### config.mk
export PLATFORM = asap7
export DESIGN_NAME = uart_rx_oversampled
export DESIGN_NICKNAME = d
export VERILOG_FILES = /design/src/rtl/uart_rx_oversampled.sv
export SDC_FILE = /design/constraint.sdc
export NUM_CORES = 1
export LEC_CHECK = 0
export BUFFER_PORTS_ARGS = -buffer_cell BUFx2_ASAP7_75t_R
export CORE_ASPECT_RATIO = 1.5
export CORE_MARGIN = 0.5
export CORE_UTILIZATION = 30
export CORNER = BC
export DETAILED_ROUTE_END_ITERATION = 10
export SLEW_MARGIN = 20
export SYNTH_ARGS = -nofsm -noshare
export SYNTH_HDL_FRONTEND = slang
export SYNTH_SLANG_ARGS = --single-unit
### constraint.sdc
# times in ps, capacitances in fF
create_clock -name clk -period 350 [get_ports clk]
set_input_delay 0 -clock clk [delete_from_list [all_inputs] [get_ports clk]]
set_output_delay 0 -clock clk [all_outputs]
set_load 0.5 [all_outputs]
### src/rtl/uart_rx_oversampled.sv
// Oversampled UART receiver: mid-bit sampling, parity/stop checks,
// one-entry valid/ready holding register with frame/overrun flags.
`timescale 1ns/1ps
module uart_rx_oversampled #(
   parameter int CLKS_PER_BIT = 16,
   parameter int DATA_BITS    = 8,
   parameter int PARITY       = 0,
   parameter int STOP_BITS    = 1
) (
   input  logic                 clk,
   input  logic                 rst_n,
   input  logic                 rxIn,
   output logic [DATA_BITS-1:0] rxData,
   output logic                 rxValid,
   input  logic                 rxReady,
   output logic                 parityErr,
   output logic                 frameErr,
   output logic                 overrunErr,
   output logic                 busy
);

   localparam int BW = $clog2(CLKS_PER_BIT);
   localparam int IW = $clog2(DATA_BITS);

   localparam logic [BW-1:0] HALF  = BW'(CLKS_PER_BIT / 2 - 1);
   localparam logic [BW-1:0] FULL  = BW'(CLKS_PER_BIT - 1);
   localparam logic [IW-1:0] LASTD = IW'(DATA_BITS - 1);
   localparam logic [IW-1:0] LASTS = IW'(STOP_BITS - 1);

   typedef enum logic [2:0] {
      S_IDLE,
      S_START,
      S_DATA,
      S_PARITY,
      S_STOP,
      S_BREAK
   } state_t;

   state_t                r_state;
   state_t                w_state_nxt;
   logic                  r_sync1;
   logic                  r_sync2;
   logic [BW-1:0]         r_bitCnt;
   logic [IW-1:0]         r_idxCnt;
   logic [DATA_BITS-1:0]  r_shift;
   logic                  r_parErrInt;
   logic [DATA_BITS-1:0]  r_data;
   logic                  r_valid;
   logic                  r_parErr;
   logic                  r_frameErr;
   logic                  r_overrun;

   logic w_rxS;
   logic w_bitEnd;
   logic w_cntClr;
   logic w_idxClr;
   logic w_idxInc;
   logic w_shiftEn;
   logic w_parEn;
   logic w_parClr;
   logic w_ferr;
   logic w_done;
   logic w_parX;
   logic w_parBad;

   assign w_rxS    = r_sync2;
   assign w_bitEnd = (r_bitCnt == FULL);
   assign w_parX   = (^r_shift) ^ w_rxS;
   assign w_parBad = (PARITY == 1) ? ~w_parX : w_parX;

   // Two-flop synchroniser for the asynchronous serial line, idle high
   always_ff @(posedge clk or negedge rst_n) begin
      if (!rst_n) begin
         r_sync1 <= 1'b1;
         r_sync2 <= 1'b1;
      end else begin
         r_sync1 <= rxIn;
         r_sync2 <= r_sync1;
      end
   end

   // FSM state register
   always_ff @(posedge clk or negedge rst_n) begin
      if (!rst_n) begin
         r_state <= S_IDLE;
      end else begin
         r_state <= w_state_nxt;
      end
   end

   // Next-state decode and per-cycle datapath strobes
   always_comb begin
      w_state_nxt = r_state;
      w_cntClr    = 1'b0;
      w_idxClr    = 1'b0;
      w_idxInc    = 1'b0;
      w_shiftEn   = 1'b0;
      w_parEn     = 1'b0;
      w_parClr    = 1'b0;
      w_ferr      = 1'b0;
      w_done      = 1'b0;
      unique case (r_state)
         S_IDLE: begin
            if (!w_rxS) begin
               w_state_nxt = S_START;
               w_cntClr    = 1'b1;
               w_idxClr    = 1'b1;
               w_parClr    = 1'b1;
            end
         end
         S_START: begin
            if (r_bitCnt == HALF) begin
               w_cntClr    = 1'b1;
               w_state_nxt = w_rxS ? S_IDLE : S_DATA;
            end
         end
         S_DATA: begin
            if (w_bitEnd) begin
               w_cntClr  = 1'b1;
               w_shiftEn = 1'b1;
               if (r_idxCnt == LASTD) begin
                  w_idxClr    = 1'b1;
                  w_state_nxt = (PARITY != 0) ? S_PARITY : S_STOP;
               end else begin
                  w_idxInc = 1'b1;
               end
            end
         end
         S_PARITY: begin
            if (w_bitEnd) begin
               w_cntClr    = 1'b1;
               w_parEn     = 1'b1;
               w_state_nxt = S_STOP;
            end
         end
         S_STOP: begin
            if (w_bitEnd) begin
               w_cntClr = 1'b1;
               if (!w_rxS) begin
                  w_ferr      = 1'b1;
                  w_state_nxt = S_BREAK;
               end else if (r_idxCnt == LASTS) begin
                  w_done      = 1'b1;
                  w_idxClr    = 1'b1;
                  w_state_nxt = S_IDLE;
               end else begin
                  w_idxInc = 1'b1;
               end
            end
         end
         S_BREAK: begin
            if (w_rxS) begin
               w_state_nxt = S_IDLE;
            end
         end
         default: begin
            w_state_nxt = S_IDLE;
         end
      endcase
   end

   // Oversampling bit timer and data/stop bit index
   always_ff @(posedge clk or negedge rst_n) begin
      if (!rst_n) begin
         r_bitCnt <= '0;
         r_idxCnt <= '0;
      end else begin
         if (w_cntClr || r_state == S_IDLE || r_state == S_BREAK) begin
            r_bitCnt <= '0;
         end else begin
            r_bitCnt <= r_bitCnt + 1'b1;
         end
         if (w_idxClr) begin
            r_idxCnt <= '0;
         end else if (w_idxInc) begin
            r_idxCnt <= r_idxCnt + 1'b1;
         end
      end
   end

   // Shift register (LSB first, new bit at MSB) and parity check
   always_ff @(posedge clk or negedge rst_n) begin
      if (!rst_n) begin
         r_shift     <= '0;
         r_parErrInt <= 1'b0;
      end else begin
         if (w_shiftEn) begin
            r_shift <= {w_rxS, r_shift[DATA_BITS-1:1]};
         end
         if (w_parClr) begin
            r_parErrInt <= 1'b0;
         end else if (w_parEn) begin
            r_parErrInt <= w_parBad;
         end
      end
   end

   // Holding register, handshake and error pulses
   always_ff @(posedge clk or negedge rst_n) begin
      if (!rst_n) begin
         r_data     <= '0;
         r_valid    <= 1'b0;
         r_parErr   <= 1'b0;
         r_frameErr <= 1'b0;
         r_overrun  <= 1'b0;
      end else begin
         r_frameErr <= w_ferr;
         r_overrun  <= 1'b0;
         if (w_done) begin
            if (!r_valid || rxReady) begin
               r_data   <= r_shift;
               r_parErr <= r_parErrInt;
               r_valid  <= 1'b1;
            end else begin
               r_overrun <= 1'b1;
            end
         end else if (r_valid && rxReady) begin
            r_valid <= 1'b0;
         end
      end
   end

   assign rxData     = r_data;
   assign rxValid    = r_valid;
   assign parityErr  = r_parErr & r_valid;
   assign frameErr   = r_frameErr;
   assign overrunErr = r_overrun;
   assign busy       = (r_state != S_IDLE);

endmodule
# After elaboration in Yosys (flattened, before gate mapping)
# Index checks and enable logic that the tools add are counted.
# totals
register_bits	33
inputBits	4
out_inout_bits	13
word_cells	92
# classes
n_addsub	2
n_eq_ne	17
n_mux	43
bitwise_logic	2
reduce_logical	16
# op_table
op	n
$mux 3	11
$mux 1	26
$pmux 3 s6	1
$ne 2x2->1 const B	7
$eq 3x3->1 const B	3
$reduce_and 8->1	1
$reduce_xor 8->1	1
$eq 3x2->1 const B	2
$logic_not 3->1	2
$pmux 1 s3	2
$reduce_bool 2->1	3
$add 4x1->4 const B	1
$eq 4x3->1 const B	1
$eq 4x4->1 const B	1
$mux 4	1
$reduce_and 2->1	2
$add 3x1->3 const B	1
$eq 3x1->1 const B	1
$logic_or 1x1->1	3
$ne 3x3->1 const B	1
$reduce_bool 3->1	1
$reduce_or 3->1	1
$mux 2	1
$ne 2x1->1 const B	1
5 further kinds	5

# Logic depth before layout (Yosys ltp)
# logic_depth
depth_word	7
ltp_mapped	7
ltp_nobuf	5

# Least setup slack after synthesis
# No wires, ideal clock.
# synth_path
kind	register to register
start	register r_bitCnt[0]
end	register r_data[2] (netlist: rxData[2])
setup_ps	14.6
arrival_ps	198.1
required_ps	335.4
path_slack_ps	137.3
stages_incl_launch_ff	6
path_buffers	1
synth_period_minus_slack_ps	212.7
cell_sequence	DFFASRHQNx1 > OR4x2 > OR5x2 > NOR2x2 > BUFx3 > OA21x2
# synth_via
elab_chain_cells	4
# synth_lines
item	line_no	text
from (decl)	43	logic [BW-1:0] r_bitCnt;
from (signal assigned)	171	r_bitCnt <= r_bitCnt + 1'b1;
$eq 4x4->1	67	assign w_bitEnd = (r_bitCnt == FULL);
$mux 1	137	if (w_bitEnd) begin
$mux 1	102	unique case (r_state)
$reduce_and 2->1 (no line)	n/a	
to (signal assigned)	211	r_data <= r_shift;
to (decl)	47	logic [DATA_BITS-1:0] r_data;
# Every way passes these cells.
# A chain may end at the register's enable or synchronous reset.

# Worst setup path in the final report
# layout_path
start	register r_state[1]
end	register r_state[2]
# layout_via
elab_chain_cells	3
elab_cells_between_ends	16
cone_classes	eq/ne: 13; mux: 1; reduce/logical: 2
# layout_lines
item	line_no	text
from (decl)	39	state_t r_state;
from (signal assigned)	87	r_state <= w_state_nxt;
$eq 3x3->1 (tied with other cells)	102	
$ne 3x3->1 (no line) or $ne 2x2->1 (tied branches)	n/a	
$reduce_and 8->1 (no line)	n/a	
# Parallel ways exist; a longest one is shown, timed or not.

==> summary.txt <==
Status
  – Outcome: finished, final reports clean

Timing
  – Hold Fails Final Rpt: 0
  – RSZ-0062 raised after global routing: no
  – Fin crit period: roughly 220 ps
  – FMAX: between 4000 and 5000 MHz
  – Slew headroom: between 60 and 70%
  – Fin crit share: 63.9%
  – Worst hold slack: 3.86 ps
  – Skew final: 2.68 ps
  – Max-slew violations: 0
  – Setup TNS: 0 ps
  – Least-Margin Pin Slew: between 100 and 150 ps
  – Setup-failing EPs final: 0

Clock tree
  – Root Buffer: BUFx4
  – CTS tree: done
  – Worst-path clk slew: about 16 ps
  – Cts bufs inserted: 5
  – H-tree depth: 2
  – Clk sinks: 33
  – Worst skew pair latency: 42 ps
  – Clock Path Buffers: 2
  – # Post-CTS Setup Buffers: 0

Critical path
  – Slowest-stage cell, CP: DFFASRHQNx1
  – Worst r2r src: r_state[1]
  – Worst Path Max Fanout: 11
  – Crit start category: flip-flop
  – CP Class: reg2reg
  – Crit path largest cell delay: between 60 and 70 ps
  – Critical-path cell list: INVx1 > AND3x1 > AO221x1 > OR4x1 > OA21x2
  – WP buf/inv: 1
  – Worst Path Required: roughly 380 ps
  – Critical Path Start: r_state[1]
  – Worst Setup End Kind: flip-flop
  – CP arrival: between 200 and 300 ps
  – Delay-heaviest family, CP: flip-flops

Synth
  – Syn. warnings: 1
  – Synth Area per Inst: 0.148 um2
  – Post-synth top area share: a little under half
  – Yosys cell types: 34
  – Post-synthesis sequential area ratio: approximately 47%
  – Top cells by area, synth: DFFASRHQNx1 47%, OA21x2 6.1%, XNOR2x2 5.4%
  – Synth Instances: between 150 and 200
  – Synth Register Bits: 33
  – Dominant synthesized flop cell: DFFASRHQNx1
  – Synth area leader: DFFASRHQNx1
  – Async S/R FF share, synth: between 90% and 100%
  – Post-Syn Area: between 20 and 30 um2

Pwr
  – Max IR drop VDD: about 2900 uV
  – Clk pwr share: between 30% and 40%
  – Switching Fraction: ~34%
  – Leak: 16.3 nW
  – Power Density: 11700 nW/um2
  – Comb pwr share: 30.9%
  – Sequential share of power: between 30 and 40%
  – Int Power: ~260 uW
  – Psw: between 100 and 150 uW

Final layout
  – Fillers: 438
  – Commonest cells after routing, fill and taps aside: 33 x DFFASRHQNx1, 33 x TIEHIx1, 28 x BUFx2, 22 x INVx1
  – Synth-to-Final Area Change: 23.7%
  – Layout net count: 244
  – Number of diodes: 0
  – Share of layout cells above drive strength 1: 35.3%
  – Post-layout util: 38.2%

Global routing
  – GRT Resource Usage Total: about 5.2%
  – Global-route wire length before repair: 718 um
  – Overflow after GRT: 0
  – Pin count of the biggest net entering global routing: 32
  – Vias in the first global route: 1638

Drt
  – DRC Markers: 0
  – First-pass DRT Iterations: 3
  – Vias after detailed routing: approximately 1800
  – Post-DRT Antenna Nets: 0
  – Wire per inst: 1.33 um
  – Post-Route WL: 433 um
  – 1st-iter DRT viols: 26
  – Vias per cell: between 5 and 6

Placement
  – Port Buffers: 16
  – HPWL after DPL: 311 um
  – GP Congestion: roughly 0.52

Floorplanning
  – Initial core utilization: 30.9%
  – Io pins: 17
  – Die W: between 8 and 9 um
  – Row cnt: between 40 and 50
  – Total die area: between 100 and 150 um2
  – Core Area: between 80 and 90 um2
  – Chip Height: between 10 and 15 um

Hold path
  – Min-delay src: rxIn
  – HP Class: in2reg

Flow run
  – Max-Cap Viols: 0
## Yosys cell counts (3+ instances only)
cell	n
AND3x1	16
XNOR2x2	9
BUFx2	7
DFFASRHQNx1	33
INVx1	22
OR3x1	5
AND2x2	10
NOR2x1	5
NAND2x1	14
OA21x2	16
AOI21x1	7
AO21x1	5
AND4x1	3
## through the flow
stage	power [mW]	setup slack (ps)	instances	instance area [um2]
CTS	0.390	127	325	33.2
global placement	0.261	130	305	31.2
floorplan	0.245	137	213	28.2
detailed placement	0.261	130	305	31.2
finish	0.388	126	325	33.2
global route	0.402	119	325	33.2
## final timing paths
path                          endpoint  slack [ps]  depth (start not counted)
hold reg to reg                r_sync2          31                          1
hold / removal                 r_sync1           4                          5
min in group asynchronous      r_sync1           8                          6
setup / recovery            r_state[2]         126                          5
max in group asynchronous  r_idxCnt[2]         295                          6
setup reg to reg            r_state[2]         126                          5
## power groups by stage
stage / registers [mW] / logic [mW] / clock network, mW
2_1_floorplan: 0.135 / 0.110 / 0
3_3_place_gp: 0.144 / 0.116 / 0
5_1_grt: 0.143 / 0.125 / 0.133
6_report: 0.142 / 0.120 / 0.126
3_5_place_dp: 0.144 / 0.117 / 0
4_1_cts: 0.142 / 0.120 / 0.129
## kinds of logic (layout without fill, tap and decap cells)
group                     after synthesis  count (layout)  synth area share (%)
and+or+nand+nor                        69              69                  25.1
DFF                                    33              33                  46.6
xor gates and xnor gates               10              10                  5.98
AOI/OAI and AO/OA                      38              38                  16.4
other                                   1              33                 0.163
buffers and inverters                  30              58                  5.82
## state kept, by name, indices dropped and copies added, names as in the netlist
| name | count |
|---|---|
| r_bitCnt | 4 |
| r_parErr | 1 |
| r_parErrInt | 1 |
| rxData | 8 |
| r_sync2 | 1 |
| frameErr | 1 |
| r_shift | 8 |
| r_sync1 | 1 |
| r_state | 3 |
| r_idxCnt | 3 |
| overrunErr | 1 |
| rxValid | 1 |
## cell type report
class | instances | area (um2) | area share [%]
Sequential cell | 33 | 12.5 | 37.7
Clock buffer | 7 | 0.977 | 2.94
Timing Repair Buffer | 28 | 2.04 | 6.15
Clock inverter | 1 | 0.0875 | 0.264
Inverter | 22 | 0.962 | 2.90
Multi-Input combinational cell | 117 | 12.7 | 38.3
Tap cell | 84 | 2.45 | 7.38
Tie cell | 33 | 1.44 | 4.35
## per-layer routing
metal	wire (um)	vias up	track usage, %	share of wire [%]
M1	-	695	-	-
M2	152	1010	9.96	35
M3	245	56	11.2	57
M4	21	13	1.76	4.8
M5	13	0	2.43	3.0
M6	0	0	0	0
M7	0	-	0	0
## worst min-delay path, delay by kind of cell
kind | cells | cell delay (ps)
buffers and inverters | 5 | 58
## timing repair
item | in CTS | in global routing
hold endpoints to repair | 37 | 0
hold buffers | 12 | 0
resized for setup | 0 | 0
Power figures use the tool's default switching activity.
